File: config.mk
export PLATFORM = ihp-sg13g2
export DESIGN_NAME = comb_stack
export DESIGN_NICKNAME = d
export VERILOG_FILES = /design/src/rtl/comb_stack_pkg.sv /design/src/rtl/comb_stack_ram.sv /design/src/rtl/comb_stack.sv
export SDC_FILE = /design/constraint.sdc
export NUM_CORES = 1
export LEC_CHECK = 0
export BUFFER_PORTS_ARGS = -buffer_cell sg13g2_buf_2
export CAP_MARGIN = 30
export CORE_UTILIZATION = 43
export DETAILED_ROUTE_END_ITERATION = 7
export PLACE_DENSITY = 0.72
export SYNTH_ARGS = -nofsm -noshare
export SYNTH_HDL_FRONTEND = slang
export SYNTH_SLANG_ARGS = --single-unit
File: constraint.sdc
create_clock -name clk -period 3.19 [get_ports clk]
set_input_delay 0.1595 -clock clk [delete_from_list [all_inputs] [get_ports clk]]
set_output_delay 0.1595 -clock clk [all_outputs]
set_load 0.02 [all_outputs]
File: src/rtl/comb_stack_pkg.sv
// Shared defaults and entry layout for the combination-recursion stack.
// Used by comb_stack, its storage RAM, and the recursion controller/datapath.
package comb_pkg;

  localparam int WIDTH_DEF = 8;
  localparam int DEPTH_DEF = 32;

  function automatic int cnt_width(input int depth);
    return $clog2(depth) + 1;
  endfunction

  localparam int CNT_W_DEF = cnt_width(DEPTH_DEF);

  typedef struct packed {
    logic [WIDTH_DEF-1:0] n;
    logic [WIDTH_DEF-1:0] k;
  } entry_t;

endpackage

File: src/rtl/comb_stack_ram.sv
// Stack storage: DEPTH x W, synchronous write, registered read port.
// Only the read register is reset; the array contents are left undefined.
module stack_ram #(
  parameter int W     = 16,
  parameter int DEPTH = 32,
  parameter int AW    = $clog2(DEPTH)
) (
  input  logic          clk,
  input  logic          rst,
  input  logic          we,
  input  logic [AW-1:0] waddr,
  input  logic [W-1:0]  wdata,
  input  logic          re,
  input  logic [AW-1:0] raddr,
  output logic [W-1:0]  rdata
);

  logic [W-1:0] mem_q [DEPTH];
  logic [W-1:0] rdata_q;

  always_ff @(posedge clk) begin
    if (we) mem_q[waddr] <= wdata;
  end

  // Read sees the pre-edge contents even when the same address is written.
  always_ff @(posedge clk or negedge rst) begin
    if (!rst)    rdata_q <= '0;
    else if (re) rdata_q <= mem_q[raddr];
  end

  assign rdata = rdata_q;

endmodule

File: src/rtl/comb_stack.sv
// LIFO stack of {n, k} entries: pointer, status/error flags and control.
// Optional high-water-mark output max_count when COMB_STACK_HWM_EN is defined.
module comb_stack
  import comb_pkg::*;
#(
  parameter int WIDTH = WIDTH_DEF,
  parameter int DEPTH = DEPTH_DEF,
  parameter int CW    = cnt_width(DEPTH)
) (
  input  logic             clk,
  input  logic             rst,
  input  logic             clr,
  input  logic             push,
  input  logic             pop,
  input  logic             top,
  input  logic [WIDTH-1:0] din_n,
  input  logic [WIDTH-1:0] din_k,
  output logic [WIDTH-1:0] dout_n,
  output logic [WIDTH-1:0] dout_k,
  output logic             dout_valid,
  output logic             empty,
  output logic             full,
  output logic [CW-1:0]    count,
`ifdef COMB_STACK_HWM_EN
  output logic [CW-1:0]    max_count,
`endif
  output logic             overflow,
  output logic             underflow
);

  localparam int AW = CW - 1;

  logic [CW-1:0]      count_q, count_d;
  logic               valid_q, valid_d;
  logic               ovf_q, ovf_d;
  logic               unf_q, unf_d;

  logic               do_replace, do_insert, do_remove, do_read;
  logic               we;
  logic [AW-1:0]      head_addr, waddr;
  logic [2*WIDTH-1:0] rdata;

  assign empty = (count_q == '0);
  assign full  = (count_q == CW'(DEPTH));

  assign head_addr = count_q[AW-1:0] - AW'(1);

  // Push+pop on a non-empty stack overwrites the head in place.
  always_comb begin
    do_replace = 1'b0;
    do_insert  = 1'b0;
    do_remove  = 1'b0;
    do_read    = 1'b0;
    if (!clr) begin
      do_replace = push & pop & !empty;
      do_insert  = push & !(pop & !empty) & !full;
      do_remove  = pop & !push & !empty;
      do_read    = top & !empty;
    end
  end

  assign we    = do_replace | do_insert;
  assign waddr = do_replace ? head_addr : count_q[AW-1:0];

  always_comb begin
    count_d = count_q;
    valid_d = do_read;
    ovf_d   = ovf_q;
    unf_d   = unf_q;
    if (clr) begin
      count_d = '0;
      ovf_d   = 1'b0;
      unf_d   = 1'b0;
    end else begin
      if (do_insert)      count_d = count_q + CW'(1);
      else if (do_remove) count_d = count_q - CW'(1);
      if (push & !pop & full)               ovf_d = 1'b1;
      if ((pop & !push & empty) | (top & empty)) unf_d = 1'b1;
    end
  end

  always_ff @(posedge clk or negedge rst) begin
    if (!rst) begin
      count_q <= '0;
      valid_q <= 1'b0;
      ovf_q   <= 1'b0;
      unf_q   <= 1'b0;
    end else begin
      count_q <= count_d;
      valid_q <= valid_d;
      ovf_q   <= ovf_d;
      unf_q   <= unf_d;
    end
  end

`ifdef COMB_STACK_HWM_EN
  logic [CW-1:0] hwm_q, hwm_d;

  always_comb begin
    hwm_d = hwm_q;
    if (clr)                  hwm_d = '0;
    else if (count_d > hwm_q) hwm_d = count_d;
  end

  always_ff @(posedge clk or negedge rst) begin
    if (!rst) hwm_q <= '0;
    else      hwm_q <= hwm_d;
  end

  assign max_count = hwm_q;
`endif

  stack_ram #(
    .W     (2 * WIDTH),
    .DEPTH (DEPTH),
    .AW    (AW)
  ) u_ram (
    .clk   (clk),
    .rst   (rst),
    .we    (we),
    .waddr (waddr),
    .wdata ({din_n, din_k}),
    .re    (do_read),
    .raddr (head_addr),
    .rdata (rdata)
  );

  assign dout_n     = rdata[2*WIDTH-1:WIDTH];
  assign dout_k     = rdata[WIDTH-1:0];
  assign dout_valid = valid_q;
  assign count      = count_q;
  assign overflow   = ovf_q;
  assign underflow  = unf_q;

endmodule

## Yosys cells after proc, flatten, opt, wreduce, memory -nomap -nowiden

Memories as Yosys holds them, arrays and structs flattened. A register that Yosys moved wholly into a read port is not among the register bits.
Index checks and enable logic that the tools add are counted.

| storage, ports and cells | value |
|---|---|
| bits in registers | 9 |
| bits in latches | 0 |
| RAM bits | 512 |
| memory bits (read-only) | 0 |
| input port bits | 22 |
| output and inout port bits | 27 |
| logic and storage cells | 47 |
| memories | 1 |

Memories:

| name | words | bits a word | read ports | clocked after memory_dff | write ports | line | RTL |
|---|---|---|---|---|---|---|---|
| u_ram.mem_q | 32 | 16 | 1 | 1 | 1 | comb_stack_ram.sv:18 | `logic [W-1:0] mem_q [DEPTH];` |

| operators by class | value |
|---|---|
| $add $sub $neg | 3 |
| $mul | 0 |
| divide/modulo/power cells | 0 |
| order comparisons | 0 |
| equality and inequality tests | 1 |
| shift-type cells | 0 |
| muxes and demuxes | 14 |
| bitwise operators | 14 |
| reductions and logical operators | 10 |

Operator list:

| operator | count |
|---|---|
| two-way mux 6 bit | 3 |
| AND 1 bit | 12 |
| two-way mux 1 bit | 10 |
| adder 6 x 1 -> 6 bit, second input constant | 1 |
| equality test 6 bit, second input constant | 1 |
| logical NOT 1 bit | 6 |
| logical NOT 6 bit | 1 |
| subtractor 6 x 1 -> 6 bit, second input constant | 1 |
| two-way mux 5 bit | 1 |
| subtractor 5 x 1 -> 5 bit, second input constant | 1 |
| nonzero test 2 bit | 2 |
| nonzero test 3 bit | 1 |
| OR 1 bit | 2 |

## Logic depth before layout (Yosys ltp)

Gate-level depths: netlist (run 1).

| logic depth | value |
|---|---|
| depth in word-level cells | 10 |
| gate-level depth with buffers | 12 |
| mapped depth without buffers | 7 |

## By module

A second synthesis (run 1) with hierarchy kept.

| second synthesis, totals | value |
|---|---|
| cells, all modules | 1,946 |
| area, all modules | 48,291.9 µm² |

Modules (own cells, without submodules):

| module | instances | cells an instance | area an instance (µm²) | sequential area each (µm²) |
|---|---|---|---|---|
| stack_ram | 1 | 1,845 | 46,860.4 | 25,866.1 |
| comb_stack | 1 | 101 | 1,431.5 | 440.9 |

## Least setup slack after synthesis (run 1)

No wires, ideal clock.

| timing path | value |
|---|---|
| kind | reg-to-reg |
| start point | register count_q[2] (netlist: count[2]) |
| end point | memory u_ram.mem_q[17][8] |
| setup time | 118 ps |
| data arrival time | 1,549 ps |
| required time | 3,072 ps |
| slack | 1,523 ps |
| stages on the path, launching flop included | 12 |
| buffers on the path | 4 |
| period minus slack after synthesis | 1,667 ps |
| cells stage by stage | dfrbpq_1 buf_8 nor4_2 nand3_1 buf_4 inv_4 a22oi_1 nor4_2 nand2_2 buf_8 buf_16 mux2_1 |

| between the ends | value |
|---|---|
| elaborated cells on any way between the ends | 16 |
| classes of those cells | 1 x add/sub; 1 x eq/ne; 5 x mux; 5 x bitwise; 4 x reduce/logical |

RTL lines:

| item | line | RTL |
|---|---|---|
| from (decl) | comb_stack.sv:33 | `logic [CW-1:0] count_q, count_d;` |
| from (signal assigned) | comb_stack.sv:89 | `count_q <= count_d;` |
| equality test 6 bit | comb_stack.sv:44 | `assign full = (count_q == CW'(DEPTH));` |
| via full | comb_stack.sv:22 | `output logic full,` |
| logical NOT 1 bit | comb_stack.sv:56 | `do_insert = push & !(pop & !empty) & !full;` |
| AND 1 bit | comb_stack.sv:56 |  |
| two-way mux 1 bit | comb_stack.sv:54 | `if (!clr) begin` |
| OR 1 bit | comb_stack.sv:62 | `assign we = do_replace \| do_insert;` |
| two-way mux 1 bit | comb_stack_ram.sv:22 | `if (we) mem_q[waddr] <= wdata;` |
| two-way mux 1 bit (not written as such) | comb_stack_ram.sv:22 |  |
| to (decl) | comb_stack_ram.sv:18 |  |

The timed path passes the listed nets, and every way through them passes these cells.

## Worst setup path in the final report (run 1)

| timing path | value |
|---|---|
| start point | register count_q[2] (netlist: count[2]) |
| end point | memory u_ram.mem_q[3][8] |

| between the ends | value |
|---|---|
| longest elaborated chain between the ends | 10 |
| elaborated cells on any way between the ends | 16 |
| classes of those cells | 1 x add/sub; 1 x eq/ne; 5 x mux; 5 x bitwise; 4 x reduce/logical |

Ends and longest elaborated chain:

| item | line | RTL |
|---|---|---|
| logical NOT 6 bit | comb_stack.sv:43 | `assign empty = (count_q == '0);` |
| logical NOT 1 bit | comb_stack.sv:55, comb_stack.sv:56 |  |
| AND 1 bit | comb_stack.sv:56 |  |
| logical NOT 1 bit | comb_stack.sv:56 |  |
| AND 1 bit (2 in a row) | comb_stack.sv:56 |  |
| two-way mux 1 bit | comb_stack.sv:54 |  |
| OR 1 bit | comb_stack.sv:62 |  |
| two-way mux 1 bit | comb_stack_ram.sv:22 |  |
| two-way mux 1 bit (not written as such) | comb_stack_ram.sv:22 |  |

Parallel ways exist; a longest one is shown, timed or not.

==> impl_metrics.prom, run 1 <==
# TYPE chip_impl_metric gauge
chip_impl_metric{name="drt-initial-drc-count",unit=""} 1176
chip_impl_info{name="worst_path_max_delay_cell",value="sg13g2_nand2_1"} 1
chip_impl_info{name="worst_path_most_repeated_cell",value="sg13g2_buf_1"} 1
chip_impl_metric{name="arrival_time_reported_for_the_critical_path_endpoint",unit="ps"} 2810
chip_impl_metric{name="stdcell_count",unit=""} 2710
chip_impl_metric{name="hold_violations",unit=""} 0
chip_impl_metric{name="placed_cells",unit=""} 2610
chip_impl_metric{name="wl_per_cell",unit="um"} 39.8
chip_impl_metric{name="grt.metal4_usage",unit="%"} 0.624
chip_impl_metric{name="worst-endpoint-required",unit="ps"} 3400
chip_impl_metric{name="numCtsBuffers",unit=""} 85
chip_impl_metric{name="ys_types",unit=""} 35
chip_impl_metric{name="synthesized_area_fraction_occupied_by_and_or_nand_nor_cells",unit="%"} 5.13
chip_impl_info{name="grt_most_used_layer",value="Metal2"} 1
chip_impl_info{name="critPathTopFamily",value="buffers and inverters"} 1
chip_impl_metric{name="grt_use_metal2",unit="%"} 23.8
chip_impl_metric{name="boundary_pins",unit=""} 49
chip_impl_metric{name="maxSlewHeadroom",unit="%"} 74.2
chip_impl_metric{name="via_count_of_the_first_global_routing_pass",unit=""} 18571
chip_impl_metric{name="starting_utilization_of_the_core_area",unit="%"} 43.4
chip_impl_metric{name="drc_errors",unit=""} 0
chip_impl_info{name="tritoncts_clock_tree",value="built"} 1
chip_impl_metric{name="max_clock_freq",unit="GHz"} 0.384
chip_impl_metric{name="synthXorXnorAreaFrac",unit="%"} 0.215
chip_impl_metric{name="coreArea",unit="um2"} 109000
chip_impl_metric{name="gp_congestion",unit=""} 0.503
chip_impl_metric{name="groute.usage.overall",unit="%"} 10.4
chip_impl_metric{name="grt_overflow_total",unit=""} 0
chip_impl_metric{name="power_per_cell_area",unit="nW/um2"} 468
chip_impl_metric{name="tapcells",unit=""} 0
chip_impl_metric{name="grt_use_metal3",unit="%"} 17.7
chip_impl_metric{name="drtPass1Iterations",unit=""} 4
chip_impl_metric{name="layout_setup_ws",unit="ps"} 587
chip_impl_metric{name="grt_max_degree",unit=""} 17
chip_impl_metric{name="preCtsSetupSlack",unit="ps"} 682
chip_impl_metric{name="fraction_of_final_layout_cells_with_drive_strength_greater_than_1",unit="%"} 6.38
chip_impl_info{name="synth_area_leaders",value="sg13g2_dfrbpq_1, sg13g2_mux2_1, sg13g2_mux4_1"} 1
chip_impl_metric{name="floorplan.die_area",unit="um2"} 134000
chip_impl_metric{name="totalNegativeSetupSlack",unit="ps"} 0
chip_impl_metric{name="total_leakage_power",unit="nW"} 3720
chip_impl_metric{name="final_period_minus_worst_setup_slack",unit="ps"} 2600
chip_impl_info{name="hold_path.class",value="input port to register"} 1
chip_impl_metric{name="detailedPlacementHpwl",unit="um"} 81800
chip_impl_info{name="rsz0062_at_grt",value="false"} 1
chip_impl_metric{name="timing.clock.skew",unit="ps"} 20.3
chip_impl_metric{name="nNetsFinal",unit=""} 2720
chip_impl_info{name="end_kind",value="register"} 1
chip_impl_metric{name="timing.critical_path.buf_inv",unit=""} 4
chip_impl_info{name="dominant_combinational_cell_family_by_area_after_synthesis",value="multiplexers"} 1
chip_impl_metric{name="synthesized_flop_and_latch_total",unit=""} 537
chip_impl_metric{name="synth_compound_area_share",unit="%"} 6.83
chip_impl_metric{name="vias",unit=""} 17848
chip_impl_metric{name="route.antenna.remaining_nets",unit=""} 0
chip_impl_info{name="list_of_cells_traversed_by_the_critical_path",value="buf_1 -> buf_1 -> buf_1 -> nor2b_1 -> nand3_1 -> o21ai_1 -> nand2_1 -> buf_2 -> mux2_1"} 1
chip_impl_metric{name="power.ir.vdd_worst",unit="uV"} 8750
chip_impl_metric{name="die_h",unit="um"} 366
chip_impl_info{name="synth-main-ff-cell",value="sg13g2_dfrbpq_1"} 1
chip_impl_metric{name="cts_max_level",unit=""} 4
chip_impl_metric{name="worstMarginPinSlew",unit="ps"} 647
chip_impl_metric{name="syn_area_per_cell",unit="um2"} 23.2
chip_impl_metric{name="post_cts_resize_count",unit=""} 0
chip_impl_metric{name="post_drt_via_cell_ratio",unit=""} 6.59
chip_impl_metric{name="io_buffers",unit=""} 48
chip_impl_metric{name="grt_first_pass_wirelength",unit="um"} 156000
chip_impl_metric{name="dieWidth",unit="um"} 366
chip_impl_info{name="cts-root-buf",value="sg13g2_buf_16"} 1
chip_impl_info{name="ys_top_cells_by_count",value="sg13g2_mux2_1, sg13g2_dfrbpq_1, sg13g2_buf_1, sg13g2_a21oi_1, sg13g2_o21ai_1"} 1
chip_impl_metric{name="syn2layout_area_growth",unit="%"} 17.0
chip_impl_metric{name="yosys-mux-area-fraction",unit="%"} 26.2
chip_impl_metric{name="timing.final.setup_violations",unit=""} 0
chip_impl_metric{name="ctsHoldBuffers",unit=""} 1
chip_impl_metric{name="synthesis.instances",unit=""} 2035
chip_impl_info{name="critical_path_startpoint_category",value="register"} 1
chip_impl_metric{name="antennaDiodeCount",unit=""} 0
chip_impl_metric{name="grt_antenna_before_repair",unit=""} 1
chip_impl_info{name="synth_most_common_cell",value="sg13g2_mux2_1"} 1
chip_impl_metric{name="tritoncts_num_sinks",unit=""} 537
chip_impl_metric{name="mapped_area",unit="um2"} 47200
chip_impl_metric{name="cap_violations",unit=""} 0
chip_impl_info{name="outcome",value="finished with violations"} 1
chip_impl_metric{name="row_count",unit=""} 87
chip_impl_metric{name="fanout_violations",unit=""} 1
chip_impl_metric{name="ctsLongestPathBuffers",unit=""} 3
chip_impl_metric{name="warnings_from_yosys",unit=""} 1
chip_impl_metric{name="path_clk_slew",unit="ps"} 30
chip_impl_info{name="synth_top_cell_by_area",value="sg13g2_dfrbpq_1"} 1
chip_impl_metric{name="report.final.slew_viol_count",unit=""} 0
chip_impl_info{name="worstSetupPathType",value="register to register"} 1
chip_impl_metric{name="post_cts_setup_buffer_count",unit=""} 0
chip_impl_metric{name="synth_largest_type_area_fraction",unit="%"} 55.7
chip_impl_metric{name="synth_seq_area_share",unit="%"} 55.7
chip_impl_metric{name="crit_path_max_fanout",unit=""} 8
chip_impl_metric{name="finalWirelength",unit="um"} 108000
chip_impl_metric{name="crit_path_max_incr_delay",unit="ps"} 410
chip_impl_metric{name="worst_skew_pair.late_latency",unit="ps"} 350
chip_impl_info{name="violations_in_the_final_reports",value="max-fanout violations"} 1
chip_impl_metric{name="post-route-period-util",unit="%"} 81.6
## registers in the layout (all words and copies together), names as in the netlist
name,cells
overflow,1
underflow,1
count,6
u_ram.mem_q,512
dout_valid,1
u_ram.rdata,16
## layer usage
layer | up-vias | routed length, um | part of all wire, %
Metal5 | - | 372 | 0.35
Metal1 | 8587 | - | -
Metal4 | 24 | 5840 | 5.4
Metal3 | 733 | 49900 | 46
Metal2 | 8504 | 51700 | 48
## final timing paths
check / startpoint / to / slack, ps / cells after the start
setup / recovery: count[2] / u_ram.mem_q[3][8] / 590 / 9
min in group asynchronous: rst / u_ram.rdata[9] / 130 / 1
max in group asynchronous: rst / u_ram.rdata[11] / 2360 / 4
hold / removal: din_n[0] / u_ram.mem_q[26][8] / 50 / 2
setup reg to reg: count[2] / u_ram.mem_q[3][8] / 590 / 9
hold reg to reg: u_ram.mem_q[26][12] / u_ram.mem_q[26][12] / 320 / 1
## report_power, final
group	internal [mW]	switching (mW)	total, mW
Clock	4.46	2.13	6.59
Sequential	11.8	0.784	12.6
Combinational	3.02	3.63	6.64
## logic make-up (layout without fill, tap and decap cells)
| family | count (synthesis) | in the layout |
|---|---|---|
| muxes | 620 | 620 |
| AOI/OAI and AO/OA | 307 | 307 |
| buffers and inverters | 288 | 452 |
| DFF | 537 | 537 |
| other | 1 | 512 |
| xor gates and xnor gates | 7 | 7 |
| and+or+nand+nor | 275 | 275 |
## worst reg2reg max path: cells and delay by family (launching register included)
kind / cells / stage delay [ps]
simple gates: 3 / 950
buf+inv: 4 / 970
flops: 1 / 240
compound gates: 1 / 140
mux: 1 / 170
## stage by stage
step	cell area, um2	util [%]	power, mW	hold WS, ps
global route	55200	50.8	26.6	8.21
detailed placement	50800	46.7	19.2	308
global placement	50800	46.7	19.0	307
CTS	55200	50.8	25.7	3.79
floorplan	50900	-	17.0	257
finish	55200	50.8	25.9	50.7
## cell type report
cell class	instances	area, um2
sequential	537	26300
timing repair buffer	309	2380
inverter	44	247
multi-input combinational	1209	18100
fill	5737	53500
clock buffer	98	4450
clock inverter	1	5.44
tie	512	3720
## placed cells by master, fill, tap and decap left out, types with 2 or more instances in the layout
master	count
sg13g2_inv_1	43
sg13g2_or4_1	3
sg13g2_a21oi_1	97
sg13g2_nor2_1	59
sg13g2_tiehi	512
sg13g2_nand2b_1	26
sg13g2_nand2_2	4
sg13g2_or2_1	16
sg13g2_or3_1	8
sg13g2_dfrbpq_1	537
sg13g2_a221oi_1	49
sg13g2_buf_16	98
sg13g2_xnor2_1	7
sg13g2_o21ai_1	91
sg13g2_nor2b_1	16
sg13g2_mux4_1	56
sg13g2_nand3b_1	2
sg13g2_nor4_2	2
sg13g2_nor3_1	12
sg13g2_buf_4	2
sg13g2_nand4_1	9
sg13g2_nand2_1	46
sg13g2_buf_1	242
sg13g2_and2_1	45
sg13g2_and3_1	2
sg13g2_mux2_1	564
sg13g2_buf_2	64
sg13g2_a22oi_1	44
sg13g2_a21o_1	26
sg13g2_nor4_1	4
sg13g2_nand3_1	20
Power figures use the tool's default switching activity.
==> run 2, diff against run 1 <==
ABC_AREA = 1   (was not set)
clock period = 2.6 ns   (was 3.19 ns; I/O delays follow)
==> run 2 against run 1 <==
The run still ends with max-fanout violations unresolved; non-clock buffer count is 147 higher; clock power grew 23%; combinational power is 25% higher; register-to-register slack got worse by 470 ps; worst setup slack worse by 470 ps; cell area decreased by 1.2%; largest cell class unchanged; largest power group unchanged.
==> impl_metrics.prom, run 2 <==
# TYPE chip_impl_metric gauge
chip_impl_info{name="outcome",value="finished with violations"} 1
chip_impl_info{name="violations_in_the_final_reports",value="max-fanout violations"} 1
chip_impl_metric{name="coreArea",unit="um2"} 107000
chip_impl_info{name="synth_most_common_cell",value="sg13g2_nand2_1"} 1
chip_impl_info{name="tritoncts_clock_tree",value="built"} 1
chip_impl_metric{name="finalWirelength",unit="um"} 101000
chip_impl_metric{name="worstMarginPinSlew",unit="ps"} 385
chip_impl_metric{name="syn2layout_area_growth",unit="%"} 17.1
chip_impl_metric{name="total_leakage_power",unit="nW"} 3570
chip_impl_metric{name="groute.usage.overall",unit="%"} 9.77
chip_impl_metric{name="reg2reg_depth",unit=""} 12
chip_impl_metric{name="io_buffers",unit=""} 48
chip_impl_metric{name="synth_largest_type_area_fraction",unit="%"} 56.4
chip_impl_info{name="hold_path.class",value="input port to register"} 1
chip_impl_info{name="cts-root-buf",value="sg13g2_buf_16"} 1
chip_impl_metric{name="post_cts_setup_buffer_count",unit=""} 0
chip_impl_metric{name="route.antenna.remaining_nets",unit=""} 0
chip_impl_metric{name="crit_path_max_incr_delay",unit="ps"} 340
chip_impl_metric{name="ys_types",unit=""} 28
chip_impl_metric{name="hold_violations",unit=""} 0
chip_impl_metric{name="worst_skew_pair.late_latency",unit="ps"} 330
chip_impl_metric{name="crit_path_max_fanout",unit=""} 8
chip_impl_metric{name="share_of_power_burned_in_combinational_logic",unit="%"} 25.4
chip_impl_metric{name="maxSlewHeadroom",unit="%"} 84.7
chip_impl_info{name="list_of_cells_traversed_by_the_critical_path",value="nor2_2 -> inv_1 -> nand2_1 -> nand2_1 -> inv_1 -> buf_2 -> buf_1 -> nand4_1 -> nand3_1 -> nand3_1 -> nand3_1 -> o21ai_1"} 1
chip_impl_metric{name="num-fill-cells",unit=""} 6019
chip_impl_info{name="worst_path_most_repeated_cell",value="sg13g2_nand3_1"} 1
chip_impl_metric{name="worst-endpoint-required",unit="ps"} 2810
chip_impl_metric{name="power.net_switching",unit="mW"} 9.23
chip_impl_metric{name="starting_utilization_of_the_core_area",unit="%"} 43.6
chip_impl_info{name="top_register",value="u_ram.mem_q"} 1
chip_impl_info{name="synth-main-ff-cell",value="sg13g2_dfrbpq_1"} 1
chip_impl_metric{name="cts_max_level",unit=""} 4
chip_impl_info{name="ys_top_cells_by_count",value="sg13g2_nand2_1, sg13g2_o21ai_1, sg13g2_dfrbpq_1, sg13g2_a22oi_1, sg13g2_nand3_1"} 1
chip_impl_info{name="rsz0062_at_grt",value="false"} 1
chip_impl_metric{name="post-route-period-util",unit="%"} 95.5
chip_impl_metric{name="gp_congestion",unit=""} 0.554
chip_impl_metric{name="hold_path_depth",unit=""} 4
chip_impl_metric{name="antennaDiodeCount",unit=""} 0
chip_impl_metric{name="grt_antenna_before_repair",unit=""} 0
chip_impl_metric{name="totalNegativeSetupSlack",unit="ps"} 0
chip_impl_metric{name="fanout_violations",unit=""} 1
chip_impl_info{name="end_kind",value="register"} 1
chip_impl_metric{name="tritoncts_num_sinks",unit=""} 537
chip_impl_metric{name="die_h",unit="um"} 364
chip_impl_metric{name="final_period_minus_worst_setup_slack",unit="ps"} 2480
chip_impl_metric{name="power.share.clock",unit="%"} 24.7
chip_impl_metric{name="path_clk_slew",unit="ps"} 30
chip_impl_metric{name="timing.critical_path.buf_inv",unit=""} 4
chip_impl_metric{name="numCtsBuffers",unit=""} 85
chip_impl_info{name="synth_top_cell_by_area",value="sg13g2_dfrbpq_1"} 1
chip_impl_metric{name="power_switching_share",unit="%"} 28.3
chip_impl_info{name="critical_path_startpoint_category",value="register"} 1
chip_impl_info{name="layout_commonest_cell",value="sg13g2_nand2_1"} 1
chip_impl_metric{name="tapcells",unit=""} 0
chip_impl_metric{name="drtPass1Iterations",unit=""} 5
chip_impl_metric{name="dieWidth",unit="um"} 364
chip_impl_metric{name="vias",unit=""} 21233
chip_impl_metric{name="cap_violations",unit=""} 0
chip_impl_metric{name="max_clock_freq",unit="GHz"} 0.403
chip_impl_metric{name="drt-initial-drc-count",unit=""} 1359
chip_impl_metric{name="warnings_from_yosys",unit=""} 1
chip_impl_metric{name="row_count",unit=""} 86
chip_impl_metric{name="grt_overflow_total",unit=""} 0
chip_impl_metric{name="ctsLongestPathBuffers",unit=""} 3
chip_impl_metric{name="timing.clock.skew",unit="ps"} 10.8
chip_impl_metric{name="detailedPlacementHpwl",unit="um"} 76500
chip_impl_metric{name="report.final.slew_viol_count",unit=""} 0
chip_impl_info{name="worst_path_max_delay_cell",value="sg13g2_inv_1"} 1
chip_impl_metric{name="stdcell_count",unit=""} 3542
chip_impl_metric{name="nNetsFinal",unit=""} 3552
chip_impl_metric{name="grt_first_pass_wirelength",unit="um"} 152000
chip_impl_metric{name="mapped_area",unit="um2"} 46600
chip_impl_metric{name="fraction_of_final_layout_cells_with_drive_strength_greater_than_1",unit="%"} 6.13
chip_impl_metric{name="drc_errors",unit=""} 0
chip_impl_metric{name="placed_cells",unit=""} 3439
chip_impl_metric{name="grt_max_degree",unit=""} 17
chip_impl_info{name="final_cell_mix",value="sg13g2_nand2_1, sg13g2_o21ai_1, sg13g2_dfrbpq_1"} 1
chip_impl_metric{name="post_layout_util",unit="%"} 51.1
chip_impl_metric{name="via_count_of_the_first_global_routing_pass",unit=""} 21155
chip_impl_info{name="critPathTopFamily",value="simple AND/OR/NAND/NOR gates"} 1
chip_impl_metric{name="post_drt_via_cell_ratio",unit=""} 5.99
chip_impl_metric{name="power_per_cell_area",unit="nW/um2"} 598
chip_impl_metric{name="timing.critical_path.depth",unit=""} 12
chip_impl_info{name="worstSetupPathType",value="register to register"} 1
chip_impl_metric{name="power_report.internal_total",unit="mW"} 23.4
chip_impl_metric{name="boundary_pins",unit=""} 49
chip_impl_metric{name="synthesized_flop_and_latch_total",unit=""} 537
chip_impl_metric{name="number_of_flip_flops_under_the_largest_register_name",unit=""} 512
chip_impl_metric{name="syn_area_per_cell",unit="um2"} 16.9
chip_impl_metric{name="floorplan.die_area",unit="um2"} 133000
chip_impl_metric{name="wl_per_cell",unit="um"} 28.6
chip_impl_info{name="synth_area_leaders",value="sg13g2_dfrbpq_1, sg13g2_o21ai_1, sg13g2_nand2_1"} 1
chip_impl_metric{name="synthesis.instances",unit=""} 2762
chip_impl_metric{name="arrival_time_reported_for_the_critical_path_endpoint",unit="ps"} 2690
chip_impl_metric{name="timing.final.setup_violations",unit=""} 0
chip_impl_metric{name="relative_contribution_of_sequential_cells_to_total_power",unit="%"} 49.9
chip_impl_metric{name="synth_seq_area_share",unit="%"} 56.4
chip_impl_metric{name="power.ir.vdd_worst",unit="uV"} 32700
==> run 2: cell types whose count changed after synthesis, sizes merged, moves of 28 or more <==
cell / before / now
a21oi: 97 / 45
a221oi: 49 / 21
a22oi: 44 / 170
and2: 45 / 4
buf: 244 / 286
inv: 44 / 94
mux2: 564 / 0
mux4: 56 / 0
nand2: 50 / 672
nand2b: 26 / 72
nand3: 20 / 142
o21ai: 91 / 633
==> run 2: kinds of logic after synthesis <==
kind of cell | after synthesis | share of synthesized area [%]
xor gates and xnor gates | 6 | 0.187
DFF | 537 | 56.4
and+or+nand+nor | 966 | 16.2
buffers and inverters | 380 | 9.23
AOI/OAI and AO/OA | 872 | 17.9
other | 1 | 0.0156
==> run 2: repair_timing <==
item / CTS / global route
hold endpoints to repair: 7 / 0
endpoints found under the setup margin: 0 / 61
hold buffers: 4 / 0
resized for setup: 0 / 2
==> run 2: final timing paths <==
kind,startpoint,end,slack [ps]
setup / recovery,count[0],u_ram.rdata[11],120
hold / removal,pop,overflow,80
setup reg to reg,count[0],u_ram.rdata[11],120
hold reg to reg,u_ram.mem_q[1][8],u_ram.mem_q[1][8],290
max in group asynchronous,rst,u_ram.rdata[0],1650
min in group asynchronous,rst,count[5],410
==> run 2: through the flow <==
stage          instance area [um2]  setup WS (ps)  power (mW)  hold slack [ps]
4_1_cts                      54600            145        32.5             1.60
2_1_floorplan                50300            907        21.3              227
3_5_place_dp                 50100            195        24.4              280
5_1_grt                      54600           2.36        34.0             38.1
6_report                     54600            118        32.6             79.7
3_3_place_gp                 50000            161        24.2              275
==> run 2: area by class of cell <==
type / count / area, um2 / area share (%)
clock buffer: 98 / 4450 / 8.15
clock inverter: 1 / 5.44 / 0.00997
inverter: 94 / 530 / 0.971
multi-input combinational: 1844 / 16000 / 29.3
sequential: 537 / 26300 / 48.2
tie: 512 / 3720 / 6.81
timing repair buffer: 456 / 3560 / 6.52
==> run 2: worst register-to-register path, delay by kind of cell (launching register included) <==
family / cells / stage delay, ps
AND/OR/NAND/NOR: 7 / 1160
buffers and inverters: 4 / 940
flip-flops: 1 / 210
AO/OA/AOI/OAI: 1 / 50
==> run 2: per-layer routing <==
metal   routed length [um]  up-vias  GRT usage, %  part of all wire, %
Metal1                   -    10836             -                    -
Metal4                4830       14         0.422                  4.8
Metal5                  58        -             0                0.057
Metal3               49000      590          17.2                   48
Metal2               47300     9793          21.8                   47
==> run 2: power by group through the flow <==
stage | clock network, mW | registers, mW | logic [mW]
floorplan | 0 | 16.1 | 5.21
global placement | 0 | 16.3 | 7.89
detailed placement | 0 | 16.4 | 8.04
CTS | 8.09 | 16.3 | 8.13
global route | 8.39 | 16.5 | 9.12
finish | 8.08 | 16.3 | 8.28
